Note: the PDK is modified. The flow below ran on IHP SG13G2 with a modified .lib file, in which the cells' delays, pin capacitances and power were randomly rescaled. The results are therefore not those of the original IHP SG13G2. The other PDK files (.lef, .gds, wire RC) are unchanged.

`src/rtl/lsu_pkg.sv`:
```
// Shared definitions for the load/store unit: funct3 access sizes and FSM encoding.
package lsu_pkg;

    localparam logic [2:0] LSU_B  = 3'b000;
    localparam logic [2:0] LSU_H  = 3'b001;
    localparam logic [2:0] LSU_W  = 3'b010;
    localparam logic [2:0] LSU_BU = 3'b100;
    localparam logic [2:0] LSU_HU = 3'b101;

    typedef enum logic [1:0] {
        ST_IDLE = 2'd0,
        ST_REQ  = 2'd1,
        ST_WAIT = 2'd2
    } lsu_state_t;

endpackage

```
`src/rtl/lsu_align.sv`:
```
// Byte-lane logic: store-side enables/replication/alignment check and
// load-side lane shift with sign or zero extension.
module lsu_align
    import lsu_pkg::*;
#(
    parameter int XLEN = 32
) (
    input  logic [2:0]      st_funct3,
    input  logic [1:0]      st_offset,
    input  logic [XLEN-1:0] wdata,
    output logic [3:0]      be,
    output logic [XLEN-1:0] wdata_lanes,
    output logic            misaligned,
    input  logic [2:0]      ld_funct3,
    input  logic [1:0]      ld_offset,
    input  logic [XLEN-1:0] rdata,
    output logic [XLEN-1:0] rdata_ext
);

    logic [XLEN-1:0] shifted;

    always_comb begin
        be          = 4'b0000;
        wdata_lanes = '0;
        misaligned  = 1'b0;
        case (st_funct3)
            LSU_B, LSU_BU: begin
                be          = 4'b0001 << st_offset;
                wdata_lanes = {4{wdata[7:0]}};
            end
            LSU_H, LSU_HU: begin
                be          = 4'b0011 << st_offset;
                wdata_lanes = {2{wdata[15:0]}};
                misaligned  = st_offset[0];
            end
            LSU_W: begin
                be          = 4'b1111;
                wdata_lanes = wdata;
                misaligned  = (st_offset != 2'b00);
            end
            default: misaligned = 1'b1;
        endcase
    end

    // The addressed byte/half is moved down to lane 0 before extension.
    always_comb begin
        shifted   = rdata >> {ld_offset, 3'b000};
        rdata_ext = '0;
        case (ld_funct3)
            LSU_B:   rdata_ext = {{24{shifted[7]}}, shifted[7:0]};
            LSU_BU:  rdata_ext = {24'h0, shifted[7:0]};
            LSU_H:   rdata_ext = {{16{shifted[15]}}, shifted[15:0]};
            LSU_HU:  rdata_ext = {16'h0, shifted[15:0]};
            LSU_W:   rdata_ext = rdata;
            default: rdata_ext = '0;
        endcase
    end

endmodule

```
`src/rtl/lsu.sv`:
```
// Load/store unit: accepts one EX-stage memory op, drives a req/gnt + rvalid
// data-memory port and returns extended load data as a one-cycle writeback pulse.
module lsu
    import lsu_pkg::*;
#(
    parameter int XLEN = 32
) (
    input  logic            clk_i,
    input  logic            rst_ni,
    input  logic            ex_valid_i,
    input  logic            ex_is_load_i,
    input  logic            ex_is_store_i,
    input  logic [2:0]      ex_funct3_i,
    input  logic [XLEN-1:0] ex_addr_i,
    input  logic [XLEN-1:0] ex_wdata_i,
    input  logic [4:0]      ex_rd_i,
    output logic            lsu_busy_o,
    output logic            wb_valid_o,
    output logic [4:0]      wb_rd_o,
    output logic [XLEN-1:0] wb_data_o,
    output logic            misaligned_o,
    output logic            dmem_req_o,
    output logic            dmem_we_o,
    output logic [XLEN-1:0] dmem_addr_o,
    output logic [3:0]      dmem_be_o,
    output logic [XLEN-1:0] dmem_wdata_o,
    input  logic            dmem_gnt_i,
    input  logic            dmem_rvalid_i,
    input  logic [XLEN-1:0] dmem_rdata_i,
    output lsu_state_t      dbg_state
);

    // Handshake: dmem_req_o with addr/we/be/wdata is held constant from the
    // cycle it rises until the cycle dmem_gnt_i is seen high; dmem_rvalid_i
    // is only honoured in WAIT, which starts the cycle after the grant.

    lsu_state_t      state;
    logic [2:0]      funct3_q;
    logic [1:0]      offset_q;
    logic [4:0]      rd_q;
    logic [3:0]      al_be;
    logic [XLEN-1:0] al_wdata;
    logic [XLEN-1:0] al_rdata;
    logic            al_misaligned;
    logic            accept;

    lsu_align #(.XLEN(XLEN)) u_align (
        .st_funct3   (ex_funct3_i),
        .st_offset   (ex_addr_i[1:0]),
        .wdata       (ex_wdata_i),
        .be          (al_be),
        .wdata_lanes (al_wdata),
        .misaligned  (al_misaligned),
        .ld_funct3   (funct3_q),
        .ld_offset   (offset_q),
        .rdata       (dmem_rdata_i),
        .rdata_ext   (al_rdata)
    );

    assign accept     = ex_valid_i && (ex_is_load_i || ex_is_store_i);
    assign lsu_busy_o = (state != ST_IDLE);
    assign dbg_state  = state;

    always_ff @(posedge clk_i or negedge rst_ni) begin
        if (!rst_ni) begin
            state        <= ST_IDLE;
            funct3_q     <= 3'b000;
            offset_q     <= 2'b00;
            rd_q         <= 5'd0;
            wb_valid_o   <= 1'b0;
            wb_rd_o      <= 5'd0;
            wb_data_o    <= '0;
            misaligned_o <= 1'b0;
            dmem_req_o   <= 1'b0;
            dmem_we_o    <= 1'b0;
            dmem_addr_o  <= '0;
            dmem_be_o    <= 4'b0000;
            dmem_wdata_o <= '0;
        end else begin
            wb_valid_o   <= 1'b0;
            misaligned_o <= 1'b0;
            case (state)
                ST_IDLE: begin
                    if (accept) begin
                        if (al_misaligned) begin
                            misaligned_o <= 1'b1;
                        end else begin
                            state        <= ST_REQ;
                            dmem_req_o   <= 1'b1;
                            // A store flag wins when both load and store are flagged.
                            dmem_we_o    <= ex_is_store_i;
                            dmem_addr_o  <= {ex_addr_i[XLEN-1:2], 2'b00};
                            dmem_be_o    <= al_be;
                            dmem_wdata_o <= al_wdata;
                            funct3_q     <= ex_funct3_i;
                            offset_q     <= ex_addr_i[1:0];
                            rd_q         <= ex_rd_i;
                        end
                    end
                end
                ST_REQ: begin
                    if (dmem_gnt_i) begin
                        dmem_req_o <= 1'b0;
                        state      <= dmem_we_o ? ST_IDLE : ST_WAIT;
                    end
                end
                ST_WAIT: begin
                    if (dmem_rvalid_i) begin
                        wb_valid_o <= 1'b1;
                        wb_data_o  <= al_rdata;
                        wb_rd_o    <= rd_q;
                        state      <= ST_IDLE;
                    end
                end
                default: state <= ST_IDLE;
            endcase
        end
    end

endmodule

```
`config.mk`:
```
export PLATFORM = ihp-sg13g2
export DESIGN_NAME = lsu
export DESIGN_NICKNAME = d
export VERILOG_FILES = /design/src/rtl/lsu_pkg.sv /design/src/rtl/lsu_align.sv /design/src/rtl/lsu.sv
export SDC_FILE = /design/constraint.sdc
export NUM_CORES = 1
export LEC_CHECK = 0
export BUFFER_PORTS_ARGS = -buffer_cell sg13g2_buf_2
export CORE_ASPECT_RATIO = 0.8
export CORE_UTILIZATION = 51
export CTS_CLUSTER_DIAMETER = 40
export DETAILED_ROUTE_END_ITERATION = 8
export GPL_TIMING_DRIVEN = 0
export LIB_FILES = /design/modified/sg13g2_stdcell_typ_1p20V_25C.lib
export PLACE_DENSITY = 0.85
export SLEW_MARGIN = 0
export SYNTH_ARGS = -nofsm -noshare
export SYNTH_HDL_FRONTEND = slang
export SYNTH_SLANG_ARGS = --single-unit
```
`constraint.sdc`:
```
create_clock -name clk_i -period 1 [get_ports clk_i]
set_clock_uncertainty 0.15 [all_clocks]
set_input_delay 0.2 -clock clk_i [delete_from_list [all_inputs] [get_ports clk_i]]
set_output_delay 0.2 -clock clk_i [all_outputs]
set_load 0.02 [all_outputs]
```
`ihp-sg13g2_excerpts/config.mk`:
```
# Excerpt of ihp-sg13g2/config.mk
# A value set with ?= is a default, which the design's own settings replace.
export DONT_USE_CELLS += \
sg13g2_lgcp_1 \
sg13g2_sighold \
sg13g2_slgcp_1 \
sg13g2_dfrbp_2
export CORE_MARGIN ?= 17.5
export PLACE_DENSITY ?= 0.65
export MIN_ROUTING_LAYER    ?= Metal2
export MAX_ROUTING_LAYER    ?= Metal5
```
`ihp-sg13g2_excerpts/tech.lef`:
```
# Excerpt of ihp-sg13g2/lef/sg13g2_tech.lef
LAYER Metal2
  TYPE ROUTING ;
  DIRECTION VERTICAL ;
  PITCH 0.48 ;
  WIDTH 0.20 ;
END Metal2
LAYER Metal3
  TYPE ROUTING ;
  DIRECTION HORIZONTAL ;
  PITCH 0.42 ;
  WIDTH 0.20 ;
END Metal3
LAYER Metal4
  TYPE ROUTING ;
  DIRECTION VERTICAL ;
  PITCH 0.48 ;
  WIDTH 0.20 ;
END Metal4
LAYER Metal5
  TYPE ROUTING ;
  DIRECTION HORIZONTAL ;
  PITCH 0.42 ;
  WIDTH 0.20 ;
END Metal5
# Excerpt of ihp-sg13g2/lef/sg13g2_stdcell.lef
SITE CoreSite
  CLASS CORE ;
  SIZE 0.48 BY 3.78 ;
END CoreSite
```
`ihp-sg13g2_excerpts/setRC.tcl`:
```
# Excerpt of ihp-sg13g2/setRC.tcl
# Resistance in kohm and capacitance in pF, per um of wire. Final timing uses extracted values instead.
set_layer_rc -layer Metal2 -resistance 2.53519E-03 -capacitance 1.69121E-04
set_layer_rc -layer Metal3 -resistance 1.54329E-03 -capacitance 1.82832E-04
set_layer_rc -layer Metal4 -resistance 6.31424E-04 -capacitance 1.66454E-04
set_layer_rc -layer Metal5 -resistance 6.84051E-04 -capacitance 8.57431E-05
set_wire_rc -signal -resistance 2.07259E-03 -capacitance 1.73072E-04
set_wire_rc -clock -resistance 2.48603E-03 -capacitance 1.44812E-04
```
`ihp-sg13g2_excerpts/modified/cells.lib`:
```
/* Modified .lib (not the original IHP SG13G2 values) */
/* An excerpt, not the whole library; the values are the modified ones that the flow read. It holds,
   for a selection of cell families, the type with the most total area after synthesis (run 1). It
   also covers part of the worst setup path after synthesis (run 1). Delay tables are given for some
   arcs of that path, cut to the rows and columns near its slews and loads. Of an arc's conditions,
   only those that set its delay on the path are kept. Further tables are examples, with their first
   few index points only. Other cells, attributes and tables are omitted. */
/* /design/modified/sg13g2_stdcell_typ_1p20V_25C.lib (modified) */
library (sg13g2_stdcell_typ_1p20V_25C) {
  delay_model : table_lookup;
  capacitive_load_unit (1,pf);
  leakage_power_unit : "1pW";
  time_unit : "1ns";
  voltage_unit : "1V";
  nom_voltage : 1.2;
  power_lut_template (POWER_7x7ds1) {
    variable_1 : input_transition_time;
    variable_2 : total_output_net_capacitance;
  }
  lu_table_template (TIMING_DELAY_7x7ds1) {
    variable_1 : input_net_transition;
    variable_2 : total_output_net_capacitance;
  }
  power_lut_template (passive_POWER_7x1ds1) {
    variable_1 : input_transition_time;
  }
  cell (sg13g2_a22oi_1) {
    area : 10.8486;
    cell_leakage_power : 61.1006;
    pin (Y) {
      direction : "output";
      function : "!((A1*A2)+(B1*B2))";
      max_capacitance : 0.3;
      timing () {
        related_pin : "A1";
        timing_sense : negative_unate;
        timing_type : combinational;
        cell_rise (TIMING_DELAY_7x7ds1) {
          index_1 ("0.0186, 0.0966, 0.174");
          index_2 ("0.001, 0.0234, 0.039");
          values ( \
            "0.0378527, 0.129885, 0.193019", \
            "0.0574196, 0.153199, 0.216594", \
            "0.0690554, 0.172605, 0.236567" \
          );
        }
      }
    }
    pin (A1) {
      direction : "input";
      capacitance : 0.00248289;
    }
    pin (A2) {
      direction : "input";
      capacitance : 0.00247655;
    }
    pin (B1) {
      direction : "input";
      capacitance : 0.0024303;
    }
    pin (B2) {
      direction : "input";
      capacitance : 0.00241231;
    }
  }
  cell (sg13g2_and2_1) {
    area : 9.072;
    cell_leakage_power : 92.1987;
    pin (X) {
      direction : "output";
      function : "(A*B)";
      max_capacitance : 0.3;
      timing () {
        related_pin : "A";
        timing_sense : positive_unate;
        timing_type : combinational;
        cell_rise (TIMING_DELAY_7x7ds1) {
          index_1 ("0.0186, 0.0966, 0.174");
          index_2 ("0.001, 0.0234, 0.039");
          values ( \
            "0.0570158, 0.116171, 0.153755", \
            "0.084699, 0.144691, 0.18221", \
            "0.102865, 0.163568, 0.201281" \
          );
        }
      }
    }
    pin (A) {
      direction : "input";
      capacitance : 0.00193235;
    }
    pin (B) {
      direction : "input";
      capacitance : 0.00192745;
    }
  }
  cell (sg13g2_buf_4) {
    area : 14.5152;
    pin (X) {
      direction : "output";
      function : "A";
      max_capacitance : 1.2;
      timing () {
        related_pin : "A";
        timing_sense : positive_unate;
        timing_type : combinational;
        cell_fall (TIMING_DELAY_7x7ds1) {
          index_1 ("0.0186, 0.0966");
          index_2 ("0.001, 0.0936");
          values ( \
            "0.0537024, 0.108916", \
            "0.0858668, 0.141947" \
          );
        }
      }
    }
    pin (A) {
      direction : "input";
      capacitance : 0.00255448;
    }
  }
  cell (sg13g2_buf_8) {
    area : 23.5872;
    cell_leakage_power : 415.614;
    pin (X) {
      direction : "output";
      function : "A";
      max_capacitance : 2.4;
      timing () {
        related_pin : "A";
        timing_sense : positive_unate;
        timing_type : combinational;
        cell_fall (TIMING_DELAY_7x7ds1) {
          index_1 ("0.0186, 0.0966, 0.174");
          index_2 ("0.001, 0.1872");
          values ( \
            "0.0542151, 0.110582", \
            "0.0861703, 0.143578", \
            "0.107446, 0.166714" \
          );
        }
      }
    }
    pin (A) {
      direction : "input";
      capacitance : 0.00591039;
    }
  }
  cell (sg13g2_dfrbpq_1) {
    area : 48.9888;
    cell_leakage_power : 245.048;
    pin (Q) {
      direction : "output";
      function : "IQ";
      max_capacitance : 0.3;
      timing () {
        related_pin : "CLK";
        timing_sense : non_unate;
        timing_type : rising_edge;
        cell_rise (TIMING_DELAY_7x7ds1) {
          index_1 ("0.0186, 0.0966, 0.174");
          index_2 ("0.001, 0.0234");
          values ( \
            "0.10004, 0.141796", \
            "0.124085, 0.166209", \
            "0.140513, 0.18256" \
          );
        }
      }
    }
    pin (CLK) {
      direction : "input";
      capacitance : 0.00216035;
      internal_power () {
        rise_power (passive_POWER_7x1ds1) {
          index_1 ("0.0186, 0.0966");
          values ( \
            "0.0167911, 0.016204" \
          );
        }
      }
    }
    pin (D) {
      direction : "input";
      capacitance : 0.0011073;
    }
    pin (RESET_B) {
      direction : "input";
      capacitance : 0.00396759;
    }
    ff (IQ,IQN) {
      clear : "RESET_B'";
      clocked_on : "CLK";
      next_state : "D";
    }
  }
  cell (sg13g2_inv_1) {
    area : 5.4432;
    cell_leakage_power : 34.0217;
    pin (Y) {
      direction : "output";
      function : "!(A)";
      max_capacitance : 0.3;
      timing () {
        related_pin : "A";
        timing_sense : negative_unate;
        timing_type : combinational;
        cell_rise (TIMING_DELAY_7x7ds1) {
          index_1 ("0.0186, 0.0966");
          index_2 ("0.001, 0.0234, 0.039");
          values ( \
            "0.0189195, 0.0781051, 0.117886", \
            "0.0366467, 0.117189, 0.158555" \
          );
        }
      }
    }
    pin (A) {
      direction : "input";
      capacitance : 0.00246601;
    }
  }
  cell (sg13g2_mux2_1) {
    area : 18.144;
    cell_leakage_power : 96.0722;
    pin (X) {
      direction : "output";
      function : "(!S*A0)+(S*A1)";
      max_capacitance : 0.3;
      timing () {
        related_pin : "S";
        timing_sense : negative_unate;
        timing_type : combinational;
        when : "(A0 * !A1)";
        cell_rise (TIMING_DELAY_7x7ds1) {
          index_1 ("0.0186, 0.0966");
          index_2 ("0.001, 0.0234");
          values ( \
            "0.100539, 0.160779", \
            "0.129511, 0.189842" \
          );
        }
      }
      internal_power () {
        related_pin : "S";
        rise_power (POWER_7x7ds1) {
          index_1 ("0.0186, 0.0966, 0.174");
          index_2 ("0.001, 0.0234");
          values ( \
            "0.00925831, 0.00964652", \
            "0.00916514, 0.00953366", \
            "0.00913331, 0.00942962" \
          );
        }
      }
    }
    pin (A0) {
      direction : "input";
      capacitance : 0.00183516;
    }
    pin (A1) {
      direction : "input";
      capacitance : 0.00190384;
    }
    pin (S) {
      direction : "input";
      capacitance : 0.0033332;
    }
  }
  cell (sg13g2_nand2_1) {
    area : 7.2576;
    cell_leakage_power : 46.31;
    pin (Y) {
      direction : "output";
      function : "!(A*B)";
      max_capacitance : 0.3;
      timing () {
        related_pin : "A";
        timing_sense : negative_unate;
        timing_type : combinational;
        cell_rise (TIMING_DELAY_7x7ds1) {
          index_1 ("0.0186, 0.0966, 0.174");
          index_2 ("0.001, 0.0234");
          values ( \
            "0.0136308, 0.0521162", \
            "0.0262234, 0.0777078", \
            "0.0325076, 0.0979848" \
          );
        }
      }
    }
    pin (A) {
      direction : "input";
      capacitance : 0.00216445;
    }
    pin (B) {
      direction : "input";
      capacitance : 0.00223359;
    }
  }
  cell (sg13g2_nor2_1) {
    area : 7.2576;
    pin (Y) {
      direction : "output";
      function : "!(A+B)";
      max_capacitance : 0.3;
      timing () {
        related_pin : "A";
        timing_sense : negative_unate;
        timing_type : combinational;
        cell_fall (TIMING_DELAY_7x7ds1) {
          index_1 ("0.0186, 0.0966, 0.174");
          index_2 ("0.001, 0.0234");
          values ( \
            "0.0150882, 0.0459957", \
            "0.030862, 0.0739482", \
            "0.0399077, 0.095187" \
          );
        }
      }
    }
    pin (A) {
      direction : "input";
      capacitance : 0.0022501;
    }
    pin (B) {
      direction : "input";
      capacitance : 0.0021601;
    }
  }
  cell (sg13g2_nor2b_1) {
    area : 9.072;
    cell_leakage_power : 85.9703;
    pin (Y) {
      direction : "output";
      function : "!(A+!B_N)";
      max_capacitance : 0.3;
    }
    pin (A) {
      direction : "input";
      capacitance : 0.00216338;
    }
    pin (B_N) {
      direction : "input";
      capacitance : 0.00167679;
    }
  }
  cell (sg13g2_nor4_2) {
    area : 21.7728;
    pin (Y) {
      direction : "output";
      function : "!(A+B+C+D)";
      max_capacitance : 0.6;
      timing () {
        related_pin : "B";
        timing_sense : negative_unate;
        timing_type : combinational;
        cell_rise (TIMING_DELAY_7x7ds1) {
          index_1 ("0.0186, 0.0966, 0.174");
          index_2 ("0.001, 0.0468, 0.078");
          values ( \
            "0.0638412, 0.228725, 0.339434", \
            "0.0790632, 0.244745, 0.355675", \
            "0.0889704, 0.257485, 0.36865" \
          );
        }
      }
    }
    pin (A) {
      direction : "input";
      capacitance : 0.00426157;
    }
    pin (B) {
      direction : "input";
      capacitance : 0.0042307;
    }
    pin (C) {
      direction : "input";
      capacitance : 0.00419732;
    }
    pin (D) {
      direction : "input";
      capacitance : 0.00409514;
    }
  }
  cell (sg13g2_o21ai_1) {
    area : 9.072;
    cell_leakage_power : 53.1888;
    pin (Y) {
      direction : "output";
      function : "!((A1+A2)*B1)";
      max_capacitance : 0.3;
      timing () {
        related_pin : "A1";
        timing_sense : negative_unate;
        timing_type : combinational;
        cell_rise (TIMING_DELAY_7x7ds1) {
          index_1 ("0.0186, 0.0966, 0.174");
          index_2 ("0.001, 0.0234, 0.039");
          values ( \
            "0.0327523, 0.109577, 0.162182", \
            "0.0467207, 0.125456, 0.178199", \
            "0.0558032, 0.139045, 0.191982" \
          );
        }
      }
      internal_power () {
        related_pin : "B1";
        rise_power (POWER_7x7ds1) {
          index_1 ("0.0186, 0.0966, 0.174");
          index_2 ("0.001, 0.0234, 0.039");
          values ( \
            "0.00236481, 0.00308194, 0.00307129", \
            "0.00215065, 0.00275236, 0.00280677", \
            "0.0023577, 0.00255036, 0.00274077" \
          );
        }
      }
    }
    pin (A1) {
      direction : "input";
      capacitance : 0.00286582;
    }
    pin (A2) {
      direction : "input";
      capacitance : 0.00283951;
    }
    pin (B1) {
      direction : "input";
      capacitance : 0.00272819;
    }
  }
  cell (sg13g2_or2_1) {
    area : 9.072;
    cell_leakage_power : 73.5328;
    pin (X) {
      direction : "output";
      function : "(A+B)";
      max_capacitance : 0.3;
    }
    pin (A) {
      direction : "input";
      capacitance : 0.00207375;
    }
    pin (B) {
      direction : "input";
      capacitance : 0.00192958;
    }
  }
  cell (sg13g2_or3_1) {
    area : 12.7008;
    pin (X) {
      direction : "output";
      function : "(A+B+C)";
      max_capacitance : 0.3;
      timing () {
        related_pin : "B";
        timing_sense : positive_unate;
        timing_type : combinational;
        cell_fall (TIMING_DELAY_7x7ds1) {
          index_1 ("0.0186, 0.0966, 0.174");
          index_2 ("0.001, 0.0234");
          values ( \
            "0.108891, 0.17263", \
            "0.132831, 0.196798", \
            "0.150594, 0.215905" \
          );
        }
      }
    }
    pin (A) {
      direction : "input";
      capacitance : 0.00217915;
    }
    pin (B) {
      direction : "input";
      capacitance : 0.00212321;
    }
    pin (C) {
      direction : "input";
      capacitance : 0.00201859;
    }
  }
  cell (sg13g2_tielo) {
    area : 7.2576;
    cell_leakage_power : 41.0721;
    pin (L_LO) {
      direction : "output";
      function : "0";
    }
  }
}
```
The following results are with the modified .lib, not the original.
Yosys cells after proc, flatten, opt, wreduce, memory -nomap -nowiden --
Index checks and enable logic that the tools add are counted.
Storage, ports and cells: flip-flop bits (word level) 119, input bits 111, output and inout port bits 112, word-level logic and storage cells 64
Operators by class: equality and inequality tests 14, shift operators 3, multiplexer cells 19, bitwise operators 1, reduce and logical (&&, ||, !) cells 14
Operators with widths (number):
- one-hot mux 32 bit (5 select lines) | 1
- one-hot mux 32 bit (3 select lines) | 1
- >> shifter 32 x 5 -> 16 bit | 1
- == test 3 bit (second input constant) | 4
- one-hot mux 4 bit (3 select lines) | 1
- 2-to-1 mux 2 bit | 5
- 2-to-1 mux 1 bit | 8
- inequality test 2 bit (second input constant) | 4
- AND reduction 4 bit | 2
- == test 3 x 1 -> 1 bit (second input constant) | 2
- == test 3 x 2 -> 1 bit (second input constant) | 2
- logical NOT 3 bit | 2
- one-hot mux 2 bit (3 select lines) | 1
- nonzero test 2 bit | 3
- OR reduction 2 bit | 2
- left shift 1 x 2 -> 4 bit (first input constant) | 1
- left shift 2 x 2 -> 4 bit (first input constant) | 1
- one-hot mux 1 bit (3 select lines) | 1
- AND reduction 3 bit | 1
- == test 2 x 1 -> 1 bit (second input constant) | 1
- == test 2 bit (second input constant) | 1
- logical NOT 2 bit | 1
- one-hot mux 1 bit (2 select lines) | 1
- AND reduction 2 bit | 1
- 3 further kinds | 3

Logic depth before layout (Yosys ltp) --
Gate-level depths: netlist (run 1).
depth in word-level cells 6, depth in mapped cells 9

Cells and area by module --
A second synthesis (run 1) with hierarchy kept.
Second synthesis, totals: cell total of the unflattened synthesis 469, area, all modules 10582.6 µm²
By module, submodules not included:
- lsu | instances 1, cells each 266, area each 8411.6 µm²
- lsu_align | instances 1, cells each 203, area each 2171.0 µm²

Worst setup path before layout (run 1) --
OpenSTA, ideal clock, no wires.
kind in2reg, start input port ex_funct3_i[0], end register dmem_we_o, library setup time 0.075 ns, data arrival time 0.710 ns, slack 0.065 ns, cell stages on the path 7, path through buf_8 nor4_2 nor2_1 or3_1 buf_4 buf_8 mux2_1
Between the ends: cells in the longest elaborated chain, start to end 5, elaborated cells between the ends (all ways) 10
Ends and longest elaborated chain:
- start: declaration | line lsu.sv:13 | input logic [2:0] ex_funct3_i,
- == test 3 x 1 -> 1 bit, or another cell as far along | line lsu_align.sv:26 | case (st_funct3)
- OR reduction 2 bit | line lsu_align.sv:26
- one-hot mux 1 bit (3 select lines) (*) | line lsu_align.sv:26
- NOT 1 bit (no line) (*)
- AND reduction 3 bit (no line) (*)
- end signal: assignment | line lsu.sv:91 | dmem_we_o <= ex_is_store_i;
- end: declaration | line lsu.sv:23 | output logic dmem_we_o,
Mark *: on every way between the ends. The rest lies on a longest branch, timed or not. A chain may end at the register's enable or synchronous reset.

Worst setup path after layout (run 1) --
start input port dmem_gnt_i, end register state[1], in the netlist dbg_state[1]
Between the ends: cells in the longest elaborated chain, start to end 2
Ends and longest elaborated chain:
- start: declaration | line lsu.sv:27 | input logic dmem_gnt_i,
- inequality test 2 bit (no line)
- AND reduction 4 bit (no line)
- end signal: assignment | line lsu.sv:104 | state <= dmem_we_o ? ST_IDLE : ST_WAIT;
- end: declaration | line lsu.sv:37 | lsu_state_t state;
No other way between the ends.

Cells and area after synthesis (run 1), for the excerpt's cell types --
Cells by type:
- dfrbpq_1 | number 119, area of all instances 5829.7 µm²
- mux2_1 | number 56, area of all instances 1016.1 µm²
- o21ai_1 | number 60, area of all instances 544.3 µm²
- a22oi_1 | number 44, area of all instances 477.3 µm²
- nand2_1 | number 46, area of all instances 333.8 µm²
- buf_8 | number 12, area of all instances 283.0 µm²
- inv_1 | number 40, area of all instances 217.7 µm²
- nor2b_1 | number 17, area of all instances 154.2 µm²
- and2_1 | number 16, area of all instances 145.2 µm²
- nor2_1 | number 13, area of all instances 94.3 µm²
- buf_4 | number 4, area of all instances 58.1 µm²
- or2_1 | number 4, area of all instances 36.3 µm²
- nor4_2 | number 1, area of all instances 21.8 µm²
- or3_1 | number 1, area of all instances 12.7 µm²
- tielo | number 1, area of all instances 7.3 µm²
- types not in the excerpt (15) | number 112, area of all instances 1112.2 µm²
- total | number 546, area of all instances 10344.0 µm²

Worst setup path after synthesis (run 1), arc by arc --
OpenSTA, ideal clock, no wires.
Launch: kind in2reg, arrival at the input port 0.2000 ns
Arcs:
- buf_8 | arc A to X, edges fall to fall, slew at the input 0.0000 ns, fanout 9, output load 0.0207 pF, arc delay 0.0525 ns
- nor4_2 | arc B to Y, edges fall to rise, slew at the input 0.0196 ns, fanout 2, output load 0.0044 pF, arc delay 0.0764 ns
- nor2_1 | arc A to Y, edges rise to fall, slew at the input 0.0602 ns, fanout 3, output load 0.0091 pF, arc delay 0.0371 ns
- or3_1 | arc B to X, edges fall to fall, slew at the input 0.0277 ns, fanout 1, output load 0.0024 pF, arc delay 0.1158 ns
- buf_4 | arc A to X, edges fall to fall, slew at the input 0.0278 ns, fanout 4, output load 0.0111 pF, arc delay 0.0636 ns
- buf_8 | arc A to X, edges fall to fall, slew at the input 0.0207 ns, fanout 10, output load 0.0263 pF, arc delay 0.0627 ns
- mux2_1 | arc S to X, edges fall to rise, slew at the input 0.0219 ns, fanout 1, output load 0.0011 pF, arc delay 0.1020 ns
At the end point: data arrival time 0.7102 ns, required time 0.7753 ns, slack 0.0651 ns

The following results are with the modified .lib, not the original.
==> results of run 1 <==
[through the flow]
step	setup TNS [ps]	util (%)	hold WS, ps	cells	power [mW]
floorplan	0	-	28.9	547	16.8
global placement	-52240	62.1	6.15	763	19.2
detailed placement	-34170	64.1	7.87	817	19.5
CTS	0	81.5	-72.7	985	28.8
global route	-8.65	82.0	5.37	986	29.8
finish	0	82.0	5.52	986	29.1
[logic make-up after synthesis]
family                 synth area share [%]
multiplexers                           10.2
buffers and inverters                  8.45
other                                0.0702
AND/OR/NAND/NOR                        9.73
AO/OA/AOI/OAI                          15.2
flip-flops                             56.4
[state kept, by name, indices dropped and copies added (netlist names)]
name and count:
dmem_be_o 4, funct3_q 3, dbg_state 2, offset_q 2
wb_valid_o 1, misaligned_o 1, dmem_req_o 1, dmem_wdata_o 32
rd_q 5, wb_rd_o 5, dmem_we_o 1, dmem_addr_o 30
wb_data_o 32
[Yosys cell counts (12+ instances only)]
| library cell | count |
|---|---|
| dfrbpq_1 | 119 |
| a22oi_1 | 44 |
| buf_2 | 17 |
| and2_1 | 16 |
| inv_1 | 40 |
| o21ai_1 | 60 |
| nand2_1 | 46 |
| nor2b_1 | 17 |
| a21oi_1 | 48 |
| buf_8 | 12 |
| buf_1 | 16 |
| mux2_1 | 56 |
| nand3_1 | 13 |
| nor2_1 | 13 |
[final cells by class]
cell class | count | area [sq um] | area share, %
sequential | 119 | 5840 | 35.9
timing repair buffer | 386 | 4420 | 27.2
multi-input combinational | 336 | 3650 | 22.4
clock buffer | 49 | 1500 | 9.25
buffer | 45 | 572 | 3.52
inverter | 40 | 221 | 1.36
clock inverter | 9 | 49.0 | 0.301
tie | 2 | 14.5 | 0.0893
[tightest hold or removal path, delay by kind of cell]
kind / cells / cell delay, ps
simple gates: 2 / 40
compound gates: 3 / 100
buf+inv: 1 / 50
[final timing paths]
check | endpoint | cells past startpoint | slack (ps)
min in group asynchronous | dmem_addr_o[9]$_DFFE_PN0P_ | 2 | 60
worst min-delay path | dmem_wdata_o[24]$_DFFE_PN0P_ | 6 | 6
worst max-delay path | dbg_state[1]$_DFFE_PN0P_ | 6 | 6
worst max register to register | wb_data_o[27]$_DFFE_PN0P_ | 10 | 30
max in group asynchronous | dmem_wdata_o[7]$_DFFE_PN0P_ | 5 | 110
worst min register to register | dmem_wdata_o[17]$_DFFE_PN0P_ | 2 | 6
[power by group through the flow]
stage	Clock (mW)	Combinational [mW]	Sequential (mW)
3_5_place_dp	0	5.61	13.9
5_1_grt	9.06	6.71	14.1
2_1_floorplan	0	2.09	14.7
6_report	8.76	6.39	14.0
3_3_place_gp	0	5.35	13.8
4_1_cts	8.74	6.16	13.9
[timing repair]
action | CTS | global route
endpoints found under the hold margin | 107 | 2
setup endpoints to repair | 97 | 79
hold buffers | 111 | 1
setup buffers | 1 | 4
resized for setup | 29 | 30
pin swaps | 3 | 2
[layer usage]
| metal | wire length [microns] | vias up | track usage [%] |
|---|---|---|---|
| Metal1 | - | 2870 | - |
| Metal2 | 17600 | 3105 | 37.4 |
| Metal3 | 14100 | 505 | 20.2 |
| Metal4 | 3360 | 28 | 2.26 |
| Metal5 | 105 | - | 0 |
==> results_dict.tcl, run 1 <==
set metrics [dict create \
    status "finished with violations" \
    violations "fanout limit" \
    startpoint "dmem_gnt_i" \
    synth_seq_area_share_pct 56.4 \
    p_int_mw 24.0 \
    ys_ff_latch 119 \
    final_nets 1090 \
    path_class "in -> reg" \
    finalHoldViolCount 0 \
    routed_via_density 6.60 \
    dpl-instance-area_sq_um 12700 \
    cp.arrival_ps 1040 \
    yosys_warnings 1 \
    fillCellCount 659 \
    antenna_found_initial 0 \
    vias 6508 \
    grt_pass1_vias 6324 \
    switchingPower_mw 5.15 \
    tritoncts.num_buffers 49 \
    clock_latency_ps 270 \
    diodes 0 \
    period_needed_ps 994 \
    min-delay-start "ex_funct3_i[1]" \
    wl_per_cell_microns 35.7 \
    htree_levels 5 \
    min_period_over_period_pct 99.4 \
    synth_area_per_cell_sq_um 18.9 \
    synth_top_area_share_pct 56.4 \
    max_slew.worst_pin.slew_ps 197 \
    layout-area-overhead-vs-synth_pct 57.2 \
    synthTopCellsByArea "dfrbpq_1 (56%), mux2_1 (9.8%), o21ai_1 (5.3%)" \
    place_congestion 0.606 \
    yosys.cell_types.count 30 \
    timing.rr.start "offset_q[0]$_DFFE_PN0P_" \
    initial_core_util_pct 52.2 \
    cp_slowest_cell "dlygate4sd3_1" \
    die-area_sq_um 31500 \
    setup_viol 0 \
    drtAntennaViolNets 0 \
    grt-ovfl-total 0 \
    max_freq_mhz 1010 \
    dp_hpwl_mm 22.5 \
    synth_area_sq_um 10300 \
    cts_root_buffer "buf_8" \
    layout_setup_ws_ps 6.08 \
    path_delay_family "buffers and inverters" \
    fp-row-count 33 \
    leakage_nw 251 \
    p_comb_share_pct 21.9 \
    drt_iter0_markers 595 \
    grt_max_degree 17 \
    seqPwrFrac_pct 48.0 \
    relSlewSlack_pct 92.2 \
    final_common_cell "buf_2" \
    hold_class "in -> reg" \
    cp-end-kind "flop" \
    clock_path_buffers 3 \
    grt_pass1_wl_mm 50.7 \
    drc 0 \
    port-buffer-count 216 \
    cpPeakStageDelay_ps 320 \
    ir_drop_v 0.0249 \
    synth_cells 546 \
    coreArea_sq_um 19800 \
    critPathBufInv 3 \
    cts_sinks 119 \
    io_pins 223 \
    drt-total-wl_mm 35.2 \
    yosysTopAreaCell "dfrbpq_1" \
    clkTransAtPathRegs_ps 20 \
    pwr-share-clk_pct 30.1 \
    layout_common_cells "buf_2 (244), dfrbpq_1 (116), dlygate4sd3_1 (111)" \
    drv_cap 0 \
    post-route-cell-area_sq_um 16300 \
    path_common_cell "dlygate4sd3_1" \
    start_kind "input pin" \
    cellPowerDensity_nw_per_um2 1790 \
    swShare_pct 17.7 \
    die_w_microns 194 \
    synth_flop_cell "dfrbpq_1" \
    die_y_microns 162 \
    well_tap_count 0 \
    crit_chain "dlygate4sd3_1, buf_2, nor2b_1, nand3b_1, o21ai_1, dlygate4sd3_1" \
    cp.required_ps 1040 \
    grtUsageTotal_pct 14.5 \
    tritoncts "done" \
    drv_slew 0 \
    critical_path_peak_fanout 2 \
    drv_fanout 1 \
    drtPass1Iterations 5 \
    dp_slack_ps -467 \
    drive_above_1_share_pct 33.9 \
]
Power figures use the tool's default switching activity.
==> run 2, diff against run 1 <==
--- a/config.mk
+++ b/config.mk
@@ -5,14 +5,15 @@
 export SDC_FILE = /design/constraint.sdc
 export NUM_CORES = 1
 export LEC_CHECK = 0
-export BUFFER_PORTS_ARGS = -buffer_cell sg13g2_buf_2
 export CORE_ASPECT_RATIO = 0.8
-export CORE_UTILIZATION = 51
+export CORE_UTILIZATION = 56
+export CTS_BUF_LIST = sg13g2_buf_8
 export CTS_CLUSTER_DIAMETER = 40
 export DETAILED_ROUTE_END_ITERATION = 8
+export DONT_BUFFER_PORTS = 1
 export GPL_TIMING_DRIVEN = 0
 export LIB_FILES = /design/modified/sg13g2_stdcell_typ_1p20V_25C.lib
-export PLACE_DENSITY = 0.85
+export PLACE_DENSITY = 0.78
 export SLEW_MARGIN = 0
 export SYNTH_ARGS = -nofsm -noshare
 export SYNTH_HDL_FRONTEND = slang
The following results are with the modified .lib, not the original.
==> run 2 against run 1 <==
Effect of this change: the run ends with hold timing, fanout limit, setup timing unresolved; core utilization down 2.4 points; first-iteration DRC count down 10%; combinational power down 45%; routed wire length down 16%; global-route usage down 1.4 points; sequential share of layout area up 5.3 points; via count down 18%; die area down 7.2%; design area down 13%; register-to-register slack worse by 30 ps; critical path type unchanged.
==> results_dict.tcl, run 2 (synthesis gave the netlist of run 1 again) <==
set metrics [dict create \
    status "finished with violations" \
    violations "hold timing, fanout limit, setup timing" \
    die_y_microns 157 \
    drv_slew 0 \
    die_w_microns 187 \
    dp_hpwl_mm 18.8 \
    drt_iter0_markers 534 \
    rsz0062_at_grt "yes" \
    hold_class "in -> async" \
    grt_max_degree 120 \
    final_nets 868 \
    reg2reg_slack_ps 0 \
    drv_cap 0 \
    final_common_cell "dfrbpq_1" \
    ir_drop_v 0.0274 \
    drtAntennaViolNets 0 \
    period_needed_ps 1010 \
    grt_pass1_wl_mm 42.1 \
    clock_latency_ps 230 \
    drive_above_1_share_pct 16.8 \
    critical_path_peak_fanout 8 \
    power.total_mw 25.5 \
    drt-total-wl_mm 29.6 \
    port-buffer-count 0 \
    cp.required_ps 990 \
    antenna_found_initial 0 \
    initial_core_util_pct 58.2 \
    fin_tns_setup_ps -24.4 \
    drc 0 \
    layout.cells.non_filler 764 \
    start_kind "input pin" \
    layout_setup_ws_ps -11.2 \
    leakage_nw 242 \
    wl_per_cell_microns 38.8 \
    tritoncts.num_buffers 49 \
    cp-end-kind "flop" \
    place_congestion 0.550 \
    layout-area-overhead-vs-synth_pct 36.8 \
    final_core_util_pct 79.6 \
    clkTransAtPathRegs_ps 20 \
    die-area_sq_um 29300 \
    max_freq_mhz 989 \
    htree_levels 5 \
    routed_via_density 6.98 \
    grt-ovfl-total 0 \
    top_regs "dmem_wdata_o (32), wb_data_o (32), dmem_addr_o (30)" \
    drtPass1Iterations 5 \
    layout_common_cells "dfrbpq_1 (116), dlygate4sd3_1 (112), buf_8 (70)" \
    timing.rr.start "dbg_state[1]$_DFFE_PN0P_" \
    fin_hold_ws_ps -100 \
    path_class "in -> reg" \
    drv_fanout 2 \
    wl_metal4_mm 2.78 \
    r2r_end "dmem_wdata_o[30]$_DFFE_PN0P_" \
    setup_viol 5 \
    cp.arrival_ps 1010 \
    vias 5330 \
    wl_metal3_mm 12.6 \
    finalHoldViolCount 94 \
    cts_root_buffer "buf_8" \
    cellPowerDensity_nw_per_um2 1800 \
    clock_path_buffers 3 \
    startpoint "ex_funct3_i[1]" \
    coreArea_sq_um 17800 \
    grt_pass1_vias 5233 \
    grtUsageTotal_pct 13.0 \
    diodes 0 \
    cts_sinks 119 \
    io_pins 223 \
    metal2_length_mm 14.1 \
    max_slew.worst_pin.slew_ps 481 \
    well_tap_count 0 \
    rr_worst_depth 10 \
    min_period_over_period_pct 101 \
    relSlewSlack_pct 80.8 \
    tritoncts "done" \
    dp_cells 581 \
    fp-row-count 31 \
]
[run 2: cell count changes in the layout (fill, tap and decap cells not counted), sizes merged]
cell,previous run,this run
buf,368,146
dlygate4sd3,111,112
dlygate4sd2,1,0
[run 2: worst max-delay path by stage]
stage,endpoint,cells after the start
6_report,dmem_wdata_o[14]$_DFFE_PN0P_,11
5_1_grt,dmem_wdata_o[14]$_DFFE_PN0P_,10
4_1_cts,wb_data_o[30]$_DFFE_PN0P_,10
3_5_place_dp,dmem_addr_o[23]$_DFFE_PN0P_,10
3_3_place_gp,dmem_wdata_o[29]$_DFFE_PN0P_,8
2_1_floorplan,dmem_we_o$_DFFE_PN0P_,7
[run 2: routing by layer]
layer   share of wire (%)  vias up  track usage (%)
Metal1                  -     2424                -
Metal2                 48     2540             32.7
Metal3                 43      351             19.4
Metal4                9.4       15             1.69
Metal5               0.45        -                0
[run 2: area by class of cell]
type	instances	area, sq um
fillers	571	3620
plain buffers	48	700
repair buffers	161	2530
clock buffers	49	1160
multi-input cells	336	3650
clock inverters	9	49.0
inverters	40	220
tie cells	2	14.5
flip-flops and latches	119	5840
[run 2: per-stage QoR]
stage	worst slack, ps	area [sq um]
floorplan	65.1	10400
global placement	12.2	10400
detailed placement	-467	10600
CTS	4.52	13800
global route	-50.0	14200
finish	-11.2	14200
[run 2: power by group]
group / internal [mW] / switching (mW)
combinational: 2.26 / 1.28
sequential: 13.4 / 1.73
clock: 5.45 / 1.41
[run 2: what timing repair did]
action,4_1_cts,5_1_grt
endpoints found under the hold margin,199,25
hold buffers,111,1
pin swaps,4,12
resized for setup,42,39
setup endpoints to repair,98,88
setup buffers,5,10
[run 2: critical path, stage by stage]
cell and delay (ps):
buf_8 50, nor2b_1 60, buf_4 80, buf_2 100, nor2b_1 90, buf_8 70, buf_2 100, or2_1 90
buf_8 70, a22oi_1 40, o21ai_1 50
==> run 3, diff against run 2 <==
--- a/config.mk
+++ b/config.mk
@@ -13,7 +13,7 @@
 export DONT_BUFFER_PORTS = 1
 export GPL_TIMING_DRIVEN = 0
 export LIB_FILES = /design/modified/sg13g2_stdcell_typ_1p20V_25C.lib
-export PLACE_DENSITY = 0.78
+export PLACE_DENSITY = 0.72
 export SLEW_MARGIN = 0
 export SYNTH_ARGS = -nofsm -noshare
 export SYNTH_HDL_FRONTEND = slang
The following results are with the modified .lib, not the original.
==> run 3 against run 2 <==
Effect of this change: the flow still finishes with violations (hold timing, fanout limit, setup timing); non-clock buffer count rose by 5; design area rose by 1.1%; worst setup slack improved by 7.0 ps; global-route usage fell by 0.27 points; maximum frequency rose by 0.70%; die area did not move; total power rose by 0.38%; register-to-register slack barely moved; largest cell class unchanged.
==> results_dict.tcl, run 3 (synthesis gave the netlist of run 1 again) <==
set metrics [dict create \
    cts_root_buffer "buf_8" \
    relSlewSlack_pct 80.8 \
    finalHoldViolCount 60 \
    drive_above_1_share_pct 16.1 \
    drt_iter0_markers 534 \
    drv_cap 0 \
    routed_via_density 6.87 \
    max_freq_mhz 996 \
    violations "hold timing, fanout limit, setup timing" \
    drtAntennaViolNets 0 \
    antenna_found_initial 0 \
    drtPass1Iterations 4 \
    io_pins 223 \
    die-area_sq_um 29300 \
    well_tap_count 0 \
    initial_core_util_pct 58.2 \
    clock_latency_ps 220 \
    fin_hold_ws_ps -81.9 \
    top_regs "dmem_wdata_o (32), wb_data_o (32), dmem_addr_o (30)" \
    grtUsageTotal_pct 12.8 \
    setup_viol 2 \
    clock_path_buffers 3 \
    final_nets 873 \
    tritoncts.num_buffers 49 \
    status "finished with violations" \
    rsz0062_at_grt "yes" \
    r2r_end "dmem_wdata_o[13]$_DFFE_PN0P_" \
    tritoncts "done" \
    grt_pass1_wl_mm 41.7 \
    max_slew.worst_pin.slew_ps 481 \
    cts_sinks 119 \
    final_core_util_pct 80.5 \
    drc 0 \
    hold_class "in -> async" \
    drv_slew 0 \
    rr_worst_depth 10 \
    fp-row-count 31 \
    grt_pass1_vias 5195 \
    path_class "reg -> reg" \
    period_needed_ps 1000 \
    diodes 0 \
    grt_max_degree 120 \
    drv_fanout 4 \
    timing.rr.start "dbg_state[1]$_DFFE_PN0P_" \
    reg2reg_slack_ps -4 \
    place_congestion 0.562 \
    layout_common_cells "dlygate4sd3_1 (117), dfrbpq_1 (116), buf_8 (61)" \
    layout_setup_ws_ps -4.17 \
    vias 5281 \
    grt-ovfl-total 0 \
    clkTransAtPathRegs_ps 20 \
    die_y_microns 157 \
    cellPowerDensity_nw_per_um2 1790 \
    layout-area-overhead-vs-synth_pct 38.2 \
    drt-total-wl_mm 30.2 \
    wl_per_cell_microns 39.3 \
    cp.required_ps 990 \
    coreArea_sq_um 17800 \
    cp-end-kind "flop" \
    start_kind "flop" \
    final_common_cell "dlygate4sd3_1" \
    min_period_over_period_pct 100 \
    htree_levels 5 \
    port-buffer-count 0 \
    layout.cells.non_filler 769 \
    die_w_microns 187 \
    dp_hpwl_mm 18.5 \
    critical_path_peak_fanout 8 \
    dp_cells 581 \
    ir_drop_v 0.0154 \
    cp.arrival_ps 1000 \
    leakage_nw 228 \
    power.total_mw 25.6 \
]
-- run 3: layout make-up --
type | count | area [sq um]
plain buffers | 47 | 702
clock buffers | 49 | 1160
clock inverters | 9 | 49.0
fillers | 617 | 3470
inverters | 40 | 220
multi-input cells | 336 | 3640
flip-flops and latches | 119 | 5840
tie cells | 2 | 14.5
repair buffers | 167 | 2680
-- run 3: repair_timing --
action | in CTS | in global routing
setup buffers | 3 | 12
endpoints found under the hold margin | 226 | 37
resized for setup | 42 | 34
hold buffers | 111 | 7
setup endpoints to repair | 106 | 81
pin swaps | 4 | 15
-- run 3: worst max path at each step --
stage                                        start                            to  slack, ps  cells past startpoint
after floorplan                     ex_funct3_i[0]         dmem_we_o$_DFFE_PN0P_         70                      7
after global placement              ex_funct3_i[0]  dmem_wdata_o[12]$_DFFE_PN0P_         10                      8
after detailed placement            ex_funct3_i[0]   dmem_addr_o[16]$_DFFE_PN0P_       -490                     10
after CTS                 dbg_state[1]$_DFFE_PN0P_           rd_q[3]$_DFFE_PN0P_          2                      7
after global routing      dbg_state[1]$_DFFE_PN0P_  dmem_wdata_o[31]$_DFFE_PN0P_        -40                     10
final                     dbg_state[1]$_DFFE_PN0P_  dmem_wdata_o[13]$_DFFE_PN0P_         -4                     10
-- run 3: worst max-delay path: stages (launching register included) --
cell	delay (ps)
dfrbpq_2	140
buf_8	70
nor2b_1	30
o21ai_1	40
or3_1	140
buf_8	70
buf_16	60
buf_16	60
buf_16	60
buf_16	60
o21ai_1	50
-- run 3: layer usage --
layer / vias to the layer above / global-route usage (%) / routed length, microns
Metal5: - / 0 / 66
Metal4: 12 / 0.659 / 1720
Metal3: 281 / 20.8 / 13700
Metal2: 2561 / 30.7 / 14700
Metal1: 2427 / - / -
-- run 3: through the flow --
step	setup TNS, ps	worst slack (ps)	area [sq um]
floorplan	0	65.1	10400
global placement	0	14.8	10400
detailed placement	-29370	-486	10600
CTS	0	1.54	13800
global route	-718	-41.5	14300
finish	-4.83	-4.17	14300
-- run 3: where the power goes --
part | internal (mW) | switching [mW] | total, mW
clock network | 5.45 | 1.50 | 6.95
logic | 2.22 | 1.28 | 3.51
registers | 13.4 | 1.76 | 15.1
